[src/rtl/pattern_generator_pkg.sv]
// Shared definitions for the pattern generator slice.
//   - state_t: frame-writer FSM encoding
//   - MODE_*: pattern select codes seen on mode_i
//   - RAINBOW_*: the six colour bands of the rainbow pattern
//   - COORD_W / OFFSET_W: internal pixel coordinate and colour-offset widths
package pattern_generator_pkg;

  typedef enum logic [2:0] {
    ST_IDLE,
    ST_PIXEL,
    ST_ACK,
    ST_FLIP,
    ST_FLIP_ACK
  } state_t;

  localparam logic [1:0] MODE_RAINBOW  = 2'd0;
  localparam logic [1:0] MODE_SOLID    = 2'd1;
  localparam logic [1:0] MODE_CHECKER  = 2'd2;
  localparam logic [1:0] MODE_GRADIENT = 2'd3;

  localparam logic [15:0] RAINBOW_0 = 16'hF800;
  localparam logic [15:0] RAINBOW_1 = 16'hF300;
  localparam logic [15:0] RAINBOW_2 = 16'hF5E0;
  localparam logic [15:0] RAINBOW_3 = 16'h07C0;
  localparam logic [15:0] RAINBOW_4 = 16'h001F;
  localparam logic [15:0] RAINBOW_5 = 16'h7817;

  localparam int COORD_W        = 8;
  localparam int OFFSET_W       = 5;
  localparam int RAINBOW_PERIOD = 24;
  localparam int RAINBOW_BAND   = 4;
  localparam int OFFSET_STEP    = 2;
  localparam int OFFSET_LAST    = 22;

  // Band 0..5 of the rainbow; anything else cannot occur and maps to black.
  function automatic logic [15:0] rainbow_colour(input logic [2:0] band);
    logic [15:0] c;
    case (band)
      3'd0:    c = RAINBOW_0;
      3'd1:    c = RAINBOW_1;
      3'd2:    c = RAINBOW_2;
      3'd3:    c = RAINBOW_3;
      3'd4:    c = RAINBOW_4;
      3'd5:    c = RAINBOW_5;
      default: c = 16'h0000;
    endcase
    return c;
  endfunction

endpackage

[src/rtl/pattern_generator_colour.sv]
// pattern_colour: purely combinational RGB565 colour for one pixel.
// Ports:
//   mode_i    pattern select (rainbow / solid / checker / gradient)
//   x_i, y_i  pixel coordinates
//   offset_i  rainbow phase offset, advanced once per frame
//   colour_i  user colour for solid and checker modes
//   pixel_o   resulting RGB565 colour
// Build option: PATTERN_GEN_MIRROR_EN makes the right half of each row a
// mirror image of the left half.
module pattern_colour
  import pattern_generator_pkg::*;
#(
  parameter int FB_WIDTH = 20
) (
  input  logic [1:0]          mode_i,
  input  logic [COORD_W-1:0]  x_i,
  input  logic [COORD_W-1:0]  y_i,
  input  logic [OFFSET_W-1:0] offset_i,
  input  logic [15:0]         colour_i,
  output logic [15:0]         pixel_o
);

  logic [COORD_W-1:0] x_eff;
  logic [COORD_W-1:0] sum;
  logic [2:0]         band;

  always_comb begin
    x_eff = x_i;
`ifdef PATTERN_GEN_MIRROR_EN
    if (x_i >= COORD_W'(FB_WIDTH / 2)) begin
      x_eff = COORD_W'(FB_WIDTH - 1) - x_i;
    end
`endif
    sum  = x_eff + y_i + COORD_W'(offset_i);
    band = 3'((sum % COORD_W'(RAINBOW_PERIOD)) / COORD_W'(RAINBOW_BAND));

    case (mode_i)
      MODE_RAINBOW:  pixel_o = rainbow_colour(band);
      MODE_SOLID:    pixel_o = colour_i;
      MODE_CHECKER:  pixel_o = (x_eff[2] ^ y_i[2]) ? colour_i : 16'h0000;
      MODE_GRADIENT: pixel_o = {x_eff[4:0], y_i[3:0], 2'b00, 5'b00000};
      default:       pixel_o = 16'h0000;
    endcase
  end

endmodule

[src/rtl/pattern_generator.sv]
// pattern_generator: Wishbone master that paints a test pattern into a
// double-buffered frame buffer once per frame period, then writes the base
// of the freshly drawn page to the display-address register.
// Ports:
//   clk, rst                 clock, asynchronous active-high reset
//   adr_o/dat_o/we_o/sel_o/stb_o/cyc_o/cti_o, ack_i, dat_i   Wishbone master
//   enable_i                 start a new frame on each frame tick
//   mode_i, colour_i         pattern select and user colour, latched per frame
//   busy_o                   a frame is being written
//   overrun_o                sticky: a frame tick arrived while still busy
//   err_cnt_o                saturating count of ack timeouts
// Build option: PATTERN_GEN_MIRROR_EN (see pattern_colour).
module pattern_generator
  import pattern_generator_pkg::*;
#(
  parameter int ADDRESS_WIDTH = 16,
  parameter int DATA_WIDTH    = 16,
  parameter int FB_WIDTH      = 20,
  parameter int FB_HEIGHT     = 15,
  parameter int FRAME_BASE    = 0,
  parameter int PAGE_STRIDE   = 'h0400,
  parameter int ROW_STRIDE    = 64,
  parameter int CTRL_ADDR     = 0,
  parameter int FRAME_TIME    = 2400000,
  parameter int MAX_WAIT      = 8
) (
  input  logic                     clk,
  input  logic                     rst,
  output logic [ADDRESS_WIDTH-1:0] adr_o,
  input  logic [DATA_WIDTH-1:0]    dat_i,
  output logic [DATA_WIDTH-1:0]    dat_o,
  output logic                     we_o,
  output logic [DATA_WIDTH/8-1:0]  sel_o,
  output logic                     stb_o,
  output logic                     cyc_o,
  input  logic                     ack_i,
  output logic [2:0]               cti_o,
  input  logic                     enable_i,
  input  logic [1:0]               mode_i,
  input  logic [15:0]              colour_i,
  output logic                     busy_o,
  output logic                     overrun_o,
  output logic [7:0]               err_cnt_o
);

  localparam int SEL_W      = DATA_WIDTH / 8;
  localparam int FIRST_TICK = 100;
  localparam int TIMER_MAX  = (FRAME_TIME - 1 > FIRST_TICK) ? FRAME_TIME - 1 : FIRST_TICK;
  localparam int TIMER_W    = $clog2(TIMER_MAX + 1);
  localparam int WAIT_W     = $clog2(MAX_WAIT + 1);

  state_t                state_q, state_d;
  logic [TIMER_W-1:0]    timer_q, timer_d;
  logic [COORD_W-1:0]    x_q, x_d, y_q, y_d;
  logic                  page_q, page_d;
  logic [OFFSET_W-1:0]   offset_q, offset_d;
  logic [1:0]            mode_q, mode_d;
  logic [15:0]           colour_q, colour_d;
  logic [ADDRESS_WIDTH-1:0] adr_q, adr_d;
  logic [DATA_WIDTH-1:0] dat_q, dat_d;
  logic [WAIT_W-1:0]     wait_q, wait_d;
  logic [7:0]            err_q, err_d;
  logic                  overrun_q, overrun_d;

  logic        trigger;
  logic        last_pixel;
  logic        timeout;
  logic [15:0] pixel_colour;
  logic        unused_dat_i;

  // Read data is never consumed: this master only writes.
  assign unused_dat_i = ^dat_i;

  assign trigger    = (timer_q == '0);
  assign last_pixel = (x_q == COORD_W'(FB_WIDTH - 1)) && (y_q == COORD_W'(FB_HEIGHT - 1));
  // Fires on the last waiting cycle only if the slave still has not answered.
  assign timeout    = (wait_q == WAIT_W'(MAX_WAIT - 1)) && !ack_i;

  pattern_colour #(
    .FB_WIDTH (FB_WIDTH)
  ) u_colour (
    .mode_i   (mode_q),
    .x_i      (x_q),
    .y_i      (y_q),
    .offset_i (offset_q),
    .colour_i (colour_q),
    .pixel_o  (pixel_colour)
  );

  always_ff @(posedge clk or posedge rst) begin
    if (rst) begin
      state_q   <= ST_IDLE;
      timer_q   <= TIMER_W'(FIRST_TICK);
      x_q       <= '0;
      y_q       <= '0;
      page_q    <= 1'b0;
      offset_q  <= '0;
      mode_q    <= MODE_RAINBOW;
      colour_q  <= '0;
      adr_q     <= '0;
      dat_q     <= '0;
      wait_q    <= '0;
      err_q     <= '0;
      overrun_q <= 1'b0;
    end else begin
      state_q   <= state_d;
      timer_q   <= timer_d;
      x_q       <= x_d;
      y_q       <= y_d;
      page_q    <= page_d;
      offset_q  <= offset_d;
      mode_q    <= mode_d;
      colour_q  <= colour_d;
      adr_q     <= adr_d;
      dat_q     <= dat_d;
      wait_q    <= wait_d;
      err_q     <= err_d;
      overrun_q <= overrun_d;
    end
  end

  always_comb begin
    state_d = state_q;
    case (state_q)
      ST_IDLE:     if (trigger && enable_i) state_d = ST_PIXEL;
      ST_PIXEL:    state_d = ST_ACK;
      ST_ACK: begin
        if (ack_i)        state_d = last_pixel ? ST_FLIP : ST_PIXEL;
        else if (timeout) state_d = ST_PIXEL;
      end
      ST_FLIP:     state_d = ST_FLIP_ACK;
      ST_FLIP_ACK: if (ack_i || timeout) state_d = ST_IDLE;
      default:     state_d = ST_IDLE;
    endcase
  end

  // Datapath: frame timer, pixel walk, bus address/data registers, counters.
  always_comb begin
    timer_d   = trigger ? TIMER_W'(FRAME_TIME - 1) : timer_q - TIMER_W'(1);
    x_d       = x_q;
    y_d       = y_q;
    page_d    = page_q;
    offset_d  = offset_q;
    mode_d    = mode_q;
    colour_d  = colour_q;
    adr_d     = adr_q;
    dat_d     = dat_q;
    wait_d    = wait_q;
    err_d     = err_q;
    overrun_d = overrun_q;

    if (trigger && state_q != ST_IDLE) begin
      overrun_d = 1'b1;
    end

    case (state_q)
      ST_IDLE: begin
        if (trigger && enable_i) begin
          mode_d   = mode_i;
          colour_d = colour_i;
        end
      end
      ST_PIXEL: begin
        adr_d = ADDRESS_WIDTH'(FRAME_BASE)
              + (page_q ? ADDRESS_WIDTH'(PAGE_STRIDE) : '0)
              + ADDRESS_WIDTH'(y_q) * ADDRESS_WIDTH'(ROW_STRIDE)
              + (ADDRESS_WIDTH'(x_q) << 1);
        dat_d = DATA_WIDTH'(pixel_colour);
      end
      ST_ACK: begin
        if (ack_i) begin
          wait_d = '0;
          if (x_q == COORD_W'(FB_WIDTH - 1)) begin
            x_d = '0;
            y_d = (y_q == COORD_W'(FB_HEIGHT - 1)) ? '0 : y_q + COORD_W'(1);
          end else begin
            x_d = x_q + COORD_W'(1);
          end
        end else if (timeout) begin
          wait_d = '0;
          if (err_q != 8'hFF) err_d = err_q + 8'd1;
        end else begin
          wait_d = wait_q + WAIT_W'(1);
        end
      end
      ST_FLIP: begin
        adr_d = ADDRESS_WIDTH'(CTRL_ADDR);
        dat_d = DATA_WIDTH'(FRAME_BASE) + (page_q ? DATA_WIDTH'(PAGE_STRIDE) : '0);
      end
      ST_FLIP_ACK: begin
        if (ack_i || timeout) begin
          wait_d   = '0;
          page_d   = ~page_q;
          offset_d = (offset_q >= OFFSET_W'(OFFSET_LAST)) ? '0
                   : offset_q + OFFSET_W'(OFFSET_STEP);
          if (timeout && err_q != 8'hFF) err_d = err_q + 8'd1;
        end else begin
          wait_d = wait_q + WAIT_W'(1);
        end
      end
      default: ;
    endcase
  end

  // Bus strobes come straight from the state register so that reset
  // removes them without waiting for a clock edge.
  always_comb begin
    cyc_o  = (state_q == ST_ACK) || (state_q == ST_FLIP_ACK);
    stb_o  = cyc_o;
    we_o   = cyc_o;
    busy_o = (state_q != ST_IDLE);
  end

  assign adr_o     = adr_q;
  assign dat_o     = dat_q;
  assign sel_o     = {SEL_W{1'b1}};
  assign cti_o     = 3'b000;
  assign overrun_o = overrun_q;
  assign err_cnt_o = err_q;

endmodule

[config.mk]
export PLATFORM = ihp-sg13g2
export DESIGN_NAME = pattern_generator
export DESIGN_NICKNAME = d
export VERILOG_FILES = /design/src/rtl/pattern_generator_pkg.sv /design/src/rtl/pattern_generator_colour.sv /design/src/rtl/pattern_generator.sv
export SDC_FILE = /design/constraint.sdc
export NUM_CORES = 1
export LEC_CHECK = 0
export ABC_AREA = 1
export BUFFER_PORTS_ARGS = -buffer_cell sg13g2_buf_2
export CAP_MARGIN = 0
export CORE_ASPECT_RATIO = 1.4
export CORE_MARGIN = 25
export CORE_UTILIZATION = 50
export DETAILED_ROUTE_END_ITERATION = 16
export PLACE_DENSITY = 0.8
export SLEW_MARGIN = 20
export SYNTH_ARGS = -nofsm -noshare
export SYNTH_HDL_FRONTEND = slang
export SYNTH_SLANG_ARGS = --single-unit
[constraint.sdc]
create_clock -name clk -period 5.7 [get_ports clk]
set_input_delay 1.71 -clock clk [delete_from_list [all_inputs] [get_ports clk]]
set_output_delay 1.71 -clock clk [all_outputs]
set_load 0.005 [all_outputs]
==> flow_metrics.py, run 1 <==
metrics = {
    "run_status": {
        "status": "finished with violations",
        "violations": "max-fanout violations",
    },
    "final_layout": {
        "final_cell_mix": "nand2_1 (125), dfrbpq_1 (107), inv_1 (73), buf_2 (64), o21ai_1 (40)",
        "drive_gt1_share_pct": 14.6,
        "nNetsFinal": 727,
        "regArea_sq_um": 5240,
        "area_growth_pct": 14.1,
        "n_fill_cell": 990,
        "antenna_cells": 0,
        "mostFrequentLayoutCell": "nand2_1",
        "fin_cells": 692,
        "fin_util_pct": 58.1,
        "multi_input_area_sq_um": 3800,
    },
    "worst_setup_path": {
        "worstPathArrival_ps": 3250,
        "max_stage_delay_ps": 260,
        "reg2reg_slack_ps": 2630,
        "crit_buf_inv": 7,
        "cp_slowest_cell": "nand3_1",
        "rr_worst_depth": 27,
        "cp_max_fo": 8,
        "critPathKind": "register to register",
        "critPathLaunchType": "register",
        "cp_common_cell": "nor2_2",
        "crit_family": "simple AND/OR/NAND/NOR gates",
        "cp-end-kind": "register",
        "reg2reg_from": "timer_q[1]",
        "critPathRequiredTime_ps": 5870,
        "worstReg2RegEnd": "colour_q[11]",
    },
    "clock_network": {
        "tritoncts": "done",
        "clock-sinks": 107,
        "clk_latency_ps": 290,
        "h-tree-depth": 4,
        "path_clk_slew_ps": 30,
        "clockRootBuffer": "buf_8",
        "clock_path_buffers": 2,
        "cts.hold.buffers_added": 0,
        "cts-resized-gates": 0,
        "cts_setup_buffers": 0,
        "cts_made_buffers": 17,
    },
    "sta": {
        "worst_pin_slew_ps": 455,
        "drv_fanout": 1,
        "slew_headroom_pct": 81.9,
        "final.setup.tns_ps": 0,
        "slew_violations": 0,
        "finalCritPeriodShare_pct": 53.9,
        "fmax_mhz": 326,
        "fin_crit_ps": 3070,
        "hold_viol": 0,
        "layout_setup_ws_ps": 2630,
        "rsz0062_at_grt": "no",
        "finalSetupViolations": 0,
        "final.setup_skew_ps": 3.98,
    },
    "die": {
        "core_region_area_sq_um": 19000,
        "ioPinCount": 88,
        "num_tap_cells": 0,
        "rows": 43,
        "fp.dieArea_sq_um": 36000,
        "die_x_um": 168,
        "dieHeight_um": 215,
        "start_util_pct": 50.9,
    },
    "synthesis": {
        "ys_warn_count": 1,
        "syn_area_sq_um": 9700,
        "ys_ff_latch": 107,
        "synth-seq-area-share_pct": 54.1,
        "syn_inst": 601,
        "netlist-cell-type-count": 30,
        "avgSynthCellArea_sq_um": 16.1,
    },
    "job": {
        "maxCapViolations": 0,
    },
    "route": {
        "vias": 4131,
        "wl_per_cell_um": 25.0,
        "ant_nets": 0,
        "drc": 0,
        "initialDrtViolationCount": 217,
        "wirelength_mm": 17.3,
        "first_pass_iters": 4,
        "vias_per_cell": 5.97,
    },
    "hold_path": {
        "hold_class": "register to register",
        "min_from": "wait_q[3]",
        "hold_depth": 1,
        "whs_endpoint": "wait_q[3]",
    },
    "placement": {
        "place_inst": 670,
        "dp_hpwl_mm": 13.8,
        "place_ws_ps": 2420,
        "gp_congestion": 0.510,
        "portBuffers": 64,
    },
    "grt": {
        "grt_pass1_vias": 4119,
        "grt_pass1_wl_mm": 27.3,
        "antenna_found_initial": 0,
        "grt_max_degree": 17,
        "grt_usage_pct": 6.64,
        "grt.overflow.total": 0,
    },
    "pwr": {
        "p_per_area_nw_per_um2": 261,
        "leakagePower_nw": 568,
        "ir_drop_uv": 2890,
    },
}
-- cell type report --
class	instances	area share [%]
inverter	72	3.61
tie	7	0.459
timing repair buffer	93	7.15
sequential	107	47.4
clock inverter	5	0.246
multi-input combinational	391	34.4
clock buffer	17	6.78
-- metrics by stage --
step	cell area, sq um	total power, mW	hold WS (ps)
2_1_floorplan	9730	1.97	254
4_1_cts	11100	2.89	279
3_3_place_gp	10300	2.20	264
5_1_grt	11100	3.05	285
6_report	11100	2.88	281
3_5_place_dp	10300	2.25	270
-- cells by family after synthesis --
kind of cell | Yosys count | synth area share (%)
other | 2 | 0.150
flip-flops | 107 | 54.1
multiplexers | 18 | 3.37
buffers and inverters | 101 | 6.61
AO/OA/AOI/OAI | 89 | 8.86
XOR/XNOR | 46 | 6.89
AND/OR/NAND/NOR | 238 | 20.1
-- metal layers --
| layer | GRT usage [%] | routed length (um) | up-vias |
|---|---|---|---|
| Metal1 | - | - | 2187 |
| Metal2 | 18.5 | 9790 | 1804 |
| Metal3 | 9.20 | 6690 | 137 |
| Metal4 | 0.0379 | 829 | 3 |
| Metal5 | 0 | 18 | - |
-- Yosys cell counts, drive strengths merged --
master  count  area, sq um
a22oi      15          163
a21oi      27          245
a21o        7         88.9
tielo       1         7.26
nor2       38          301
nand4       3         32.7
buf        29          241
nand3b      1         12.7
tiehi       1         7.26
xor2       23          334
nor4        3         32.7
nor3       15          158
nand3      27          245
nand2     128          940
o21ai      40          363
mux2       18          327
nand2b     13          129
inv        72          399
or2         2         18.1
dfrbpq    107         5240
xnor2      23          334
nor2b       8         76.2
-- worst max-delay path by stage --
stage	from	end	slack, ps	cells past startpoint
after detailed placement	ack_i	y_q[7]	2420	13
after CTS	timer_q[1]	colour_q[11]	2620	27
after floorplan	rst	adr_o[10]	1940	1
final	timer_q[1]	colour_q[11]	2630	27
after global placement	ack_i	y_q[7]	2530	13
after global routing	timer_q[1]	colour_q[1]	2360	27
-- report_power, final --
group / switching [mW] / internal, mW / total (mW)
clock network: 0.206 / 0.422 / 0.629
logic: 0.618 / 0.362 / 0.980
registers: 0.0654 / 1.21 / 1.27
-- registers in the layout (all words and copies together) (netlist names), 3 cells and up --
signal / cells
timer_q: 22
colour_q: 16
dat_o: 16
adr_o: 14
err_cnt_o: 8
x_q: 8
y_q: 8
offset_q: 4
wait_q: 4
state_q: 3
(Power assumes the default switching activity.)
==> inputs of run 2 (changes only) <==
clock period = 2.9 ns   (was 5.7 ns; I/O delays follow)
==> run 2 against run 1 <==
Compared with the run above:
- the flow still finishes with violations (max-fanout violations)
- clock power up 97%
- non-clock buffer count is 10 higher
- register-to-register slack got worse by 2400 ps
- sequential share of layout area shrank 0.36 points
- utilization increased by 0.47 points
- maximum frequency is 15% higher
==> flow_metrics.py, run 2 (synthesized netlist as in run 1, its figures left out) <==
metrics = {
    "run_status": {
        "status": "finished with violations",
        "violations": "max-fanout violations",
    },
    "sta": {
        "drv_fanout": 1,
        "hold_viol": 0,
        "final.setup_skew_ps": 4.72,
        "final.setup.tns_ps": 0,
        "fin_crit_ps": 2670,
        "fmax_mhz": 375,
        "slew_headroom_pct": 81.5,
        "finalSetupViolations": 0,
        "slew_violations": 0,
        "finalCritPeriodShare_pct": 92.0,
        "worst_pin_slew_ps": 463,
        "holdWs_ps": 278,
        "layout_setup_ws_ps": 232,
    },
    "route": {
        "wirelength_mm": 17.4,
        "metal2Wirelength_mm": 9.90,
        "vias": 4170,
        "ant_nets": 0,
        "wl_metal3_mm": 6.81,
        "initialDrtViolationCount": 309,
        "drc": 0,
        "first_pass_iters": 4,
        "wl_per_cell_um": 24.8,
        "vias_per_cell": 5.94,
        "wl_metal4_um": 687,
    },
    "worst_setup_path": {
        "startpoint": "timer_q[1]",
        "reg2reg_from": "timer_q[1]",
        "cp-end-kind": "register",
        "cp_max_fo": 7,
        "critPathRequiredTime_ps": 3080,
        "worstPathArrival_ps": 2840,
        "rr_worst_depth": 27,
        "reg2reg_slack_ps": 230,
        "worstReg2RegEnd": "colour_q[11]",
        "critPathKind": "register to register",
        "critPathLaunchType": "register",
        "cp-endpoint": "colour_q[11]",
    },
    "clock_network": {
        "clockRootBuffer": "buf_8",
        "clock_path_buffers": 2,
        "clk_latency_ps": 300,
        "tritoncts": "done",
        "h-tree-depth": 4,
        "cts.hold.buffers_added": 0,
        "clock-sinks": 107,
        "path_clk_slew_ps": 30,
        "cts_made_buffers": 17,
    },
    "pwr": {
        "leakagePower_nw": 562,
        "ir_drop_uv": 11600,
        "p_per_area_nw_per_um2": 512,
    },
    "final_layout": {
        "fin_util_pct": 58.6,
        "n_fill_cell": 986,
        "antenna_cells": 0,
        "drive_gt1_share_pct": 15.1,
        "nNetsFinal": 737,
        "regMostFlops": "timer_q",
        "final_cell_mix": "nand2_1 (124), dfrbpq_1 (106), inv_1 (72), buf_2 (65), o21ai_1 (40)",
        "largest_register_ff_count": 22,
        "area_growth_pct": 15.0,
        "mostFrequentLayoutCell": "nand2_1",
    },
    "die": {
        "dieHeight_um": 215,
        "die_x_um": 168,
        "rows": 43,
        "start_util_pct": 50.9,
        "core_region_area_sq_um": 19000,
        "num_tap_cells": 0,
        "ioPinCount": 88,
        "fp.dieArea_sq_um": 36000,
    },
    "grt": {
        "grt_usage_pct": 6.69,
        "antenna_found_initial": 0,
        "grt_pass1_vias": 4204,
        "grt.overflow.total": 0,
        "grt_max_degree": 17,
        "grt_pass1_wl_mm": 27.4,
    },
    "placement": {
        "dp_hpwl_mm": 14.0,
        "place_ws_ps": 171,
        "portBuffers": 64,
        "gp_congestion": 0.502,
    },
    "hold_path": {
        "hold_depth": 1,
        "hold_class": "register to register",
    },
    "job": {
        "maxCapViolations": 0,
    },
}
[run 2: cell count changes in the layout (fill, tap and decap cells not counted), sizes merged]
cell  before  now
buf      110  120
[run 2: how the worst min path moves through the flow]
| stage | from | end | slack (ps) |
|---|---|---|---|
| global placement | timer_q[0] | timer_q[0] | 270 |
| detailed placement | timer_q[0] | timer_q[0] | 270 |
| CTS | timer_q[0] | timer_q[0] | 280 |
| floorplan | timer_q[15] | timer_q[15] | 250 |
| global route | timer_q[6] | timer_q[6] | 290 |
| finish | timer_q[0] | timer_q[0] | 280 |
[run 2: repair_timing]
action | in CTS | in global routing
endpoints found under the setup margin | 0 | 26
setup buffers | 0 | 3
gates resized for setup | 0 | 2
[run 2: worst max-delay path, stage by stage, from the launching register on]
cell	delay, ps
dfrbpq_1	190
nor2_2	90
nand2_2	80
nor3_2	140
nand2_2	90
nor2b_2	80
nand2_2	70
nor2_2	80
inv_2	40
nor2_2	60
inv_1	50
nor2_2	70
inv_2	40
nor3_2	70
inv_2	50
nor2_2	60
inv_2	40
nor2_2	80
nand2b_2	70
nor2_2	70
nand2b_2	70
or2_1	120
or2_1	160
nor3_2	120
nand3_1	120
buf_4	110
buf_1	150
mux2_1	170
[run 2: report_power, final]
part | switching, mW | internal [mW]
registers | 0.122 | 2.38
clock network | 0.414 | 0.831
logic | 1.22 | 0.740
[run 2: final cells by class]
class	count	area, sq um	share of cell area [%]
Timing Repair Buffer	103	873	7.83
Clock buffer	17	749	6.72
Tie cell	7	50.8	0.456
Sequential cell	107	5240	47.0
Clock inverter	5	27.2	0.244
Inverter	72	401	3.60
Multi-Input combinational cell	391	3800	34.1
[run 2: metal layers]
| layer | global-route usage, % | vias to the layer above | part of all wire, % |
|---|---|---|---|
| Metal1 | - | 2199 | - |
| Metal2 | 18.7 | 1852 | 57 |
| Metal3 | 9.27 | 113 | 39 |
| Metal4 | 0 | 6 | 3.9 |
| Metal5 | 0 | - | 0.16 |
[run 2: stage by stage]
stage	total power, mW	instance area, sq um	instances
6_report	5.71	11100	702
5_1_grt	6.01	11100	702
4_1_cts	5.66	11100	699
3_5_place_dp	4.41	10300	677
3_3_place_gp	4.33	10300	677
2_1_floorplan	3.87	9730	606
==> inputs of run 3 (changes only) <==
BUFFER_PORTS_ARGS = -buffer_cell sg13g2_buf_4   (was -buffer_cell sg13g2_buf_2)
SYNTH_HIERARCHICAL = 1   (was not set)
==> run 3 against run 2 <==
Compared with the run above:
- the run still ends with max-fanout violations unresolved
- utilization up 1.5 points
- die area is 3.6% higher
- synthesized cell count rose by 14%
- total power decreased by 3.3%
- global-route usage hardly changed
- area after synthesis rose by 4.9%
- sequential power shrank 2%
- cell count rose by 12%
- clock skew up 8.0 ps
- first-iteration DRC count shrank 13%
- worst hold slack hardly changed
- critical path type unchanged
==> flow_metrics.py, run 3 <==
metrics = {
    "worst_setup_path": {
        "reg2reg_slack_ps": 550,
        "critPathKind": "register to register",
        "crit_buf_inv": 1,
        "crit_family": "simple AND/OR/NAND/NOR gates",
        "cp_max_fo": 7,
        "critPathLaunchType": "register",
        "worstReg2RegEnd": "dat_o[11]",
        "rr_worst_depth": 27,
        "cp_slowest_cell": "dfrbpq_1",
        "max_stage_delay_ps": 270,
        "worstPathArrival_ps": 2520,
        "reg2reg_from": "x_q[1]",
        "critPathRequiredTime_ps": 3070,
        "cp_common_cell": "nand2_1",
        "cp-end-kind": "register",
    },
    "sta": {
        "slew_violations": 0,
        "drv_fanout": 1,
        "final.setup.tns_ps": 0,
        "fmax_mhz": 426,
        "rsz0062_at_grt": "no",
        "hold_viol": 0,
        "final.setup_skew_ps": 12.7,
        "slew_headroom_pct": 82.9,
        "worst_pin_slew_ps": 429,
        "finalSetupViolations": 0,
        "finalCritPeriodShare_pct": 80.9,
        "holdWs_ps": 278,
        "layout_setup_ws_ps": 553,
        "fin_crit_ps": 2350,
    },
    "final_layout": {
        "antenna_cells": 0,
        "regArea_sq_um": 5240,
        "final_cell_mix": "nand2_1 (133), dfrbpq_1 (107), inv_1 (98), buf_4 (64), nand3_1 (55)",
        "multi_input_area_sq_um": 4180,
        "nNetsFinal": 822,
        "area_growth_pct": 17.7,
        "regMostFlops": "timer_q",
        "mostFrequentLayoutCell": "nand2_1",
        "drive_gt1_share_pct": 16.5,
        "n_fill_cell": 1065,
        "fin_util_pct": 60.0,
        "largest_register_ff_count": 22,
    },
    "placement": {
        "dp_hpwl_mm": 14.3,
        "portBuffers": 64,
        "place_ws_ps": 594,
        "gp_congestion": 0.523,
    },
    "run_status": {
        "status": "finished with violations",
        "violations": "max-fanout violations",
    },
    "clock_network": {
        "h-tree-depth": 4,
        "cts_made_buffers": 17,
        "clockRootBuffer": "buf_8",
        "clk_latency_ps": 300,
        "clock-sinks": 107,
        "cts.hold.buffers_added": 0,
        "tritoncts": "done",
        "cts-resized-gates": 0,
        "clock_path_buffers": 2,
        "path_clk_slew_ps": 30,
        "cts_setup_buffers": 0,
    },
    "synthesis": {
        "avgSynthCellArea_sq_um": 14.9,
        "synth.top_cell.area_share_pct": 51.5,
        "yosys.area.top_type": "dfrbpq_1",
        "yosysMostFrequentCell": "nand2_1",
        "syn_inst": 684,
        "netlist-cell-type-count": 32,
        "syn_area_sq_um": 10200,
        "ys_warn_count": 4,
        "yosys-top-cells-area": "dfrbpq_1 (52%), nand2_1 (9.5%), inv_1 (5.0%)",
        "yosys-top-cells-count": "nand2_1 (133), dfrbpq_1 (107), inv_1 (94)",
        "synth_flop_cell": "dfrbpq_1",
        "ys_ff_latch": 107,
        "synth-seq-area-share_pct": 51.5,
    },
    "die": {
        "num_tap_cells": 0,
        "start_util_pct": 51.0,
        "die_x_um": 171,
        "ioPinCount": 88,
        "core_region_area_sq_um": 20000,
        "rows": 44,
        "dieHeight_um": 219,
        "fp.dieArea_sq_um": 37300,
    },
    "grt": {
        "antenna_found_initial": 0,
        "grt_usage_pct": 6.65,
        "grt_pass1_vias": 4520,
        "grt_pass1_wl_mm": 28.5,
        "grt_max_degree": 17,
        "grt.overflow.total": 0,
    },
    "route": {
        "vias": 4572,
        "first_pass_iters": 4,
        "wl_per_cell_um": 22.8,
        "ant_nets": 0,
        "drc": 0,
        "wirelength_mm": 18.0,
        "initialDrtViolationCount": 268,
        "vias_per_cell": 5.81,
    },
    "hold_path": {
        "hold_class": "register to register",
        "hold_depth": 1,
        "min_from": "timer_q[0]",
        "whs_endpoint": "timer_q[0]",
    },
    "pwr": {
        "p_per_area_nw_per_um2": 461,
        "ir_drop_uv": 11400,
        "leakagePower_nw": 573,
    },
    "job": {
        "maxCapViolations": 0,
    },
}
run 3: changes by cell type in the layout (fill, tap and decap cells not counted), sizes merged, moves of 3 or more:
cell,change
a22oi,-9
o21ai,+14
xor2,-3
inv,+25
buf,-5
nand4,+5
nor2,+8
mux2,-18
nand3,+28
a21o,-5
a21oi,-7
nor2b,+5
nand2b,-5
nand2,+44
run 3: how the worst max path moves through the flow:
stage,cells past startpoint,to,slack (ps),startpoint
after global placement,22,dat_o[10],670,x_q[1]
after detailed placement,28,dat_o[12],590,x_q[1]
after global routing,26,dat_o[11],300,y_q[2]
after floorplan,1,adr_o[10],890,rst
after CTS,27,dat_o[11],580,y_q[2]
final,27,dat_o[11],550,x_q[1]
run 3: cell families after synthesis:
family	share of synthesized area, %
AND/OR/NAND/NOR	27.4
buffers and inverters	7.22
flip-flops	51.5
AO/OA/AOI/OAI	7.54
XOR/XNOR	6.13
other	0.143
run 3: per-layer routing:
metal | track usage [%] | vias up | wire [um]
Metal1 | - | 2437 | -
Metal2 | 17.7 | 2036 | 10000
Metal3 | 9.63 | 96 | 7250
Metal4 | 0.0716 | 3 | 673
Metal5 | 0 | - | 39
run 3: area by class of cell:
cell class / count / area share, %
sequential: 107 / 43.8
inverter: 97 / 4.47
tie: 9 / 0.545
clock inverter: 5 / 0.227
multi-input combinational: 454 / 34.9
timing repair buffer: 98 / 9.82
clock buffer: 17 / 6.26
run 3: per-stage QoR:
stage,instances,cell area [sq um],total power [mW]
after global routing,787,12000,5.84
final,787,12000,5.52
after CTS,787,12000,5.56
after detailed placement,765,11200,4.29
after floorplan,691,10200,3.73
after global placement,765,11200,4.22
run 3: report_power, final:
group          total (mW)  internal [mW]  switching (mW)
Combinational        1.82          0.726            1.09
Sequential           2.46           2.34           0.120
Clock                1.24          0.830           0.407
Total                5.52           3.90            1.62
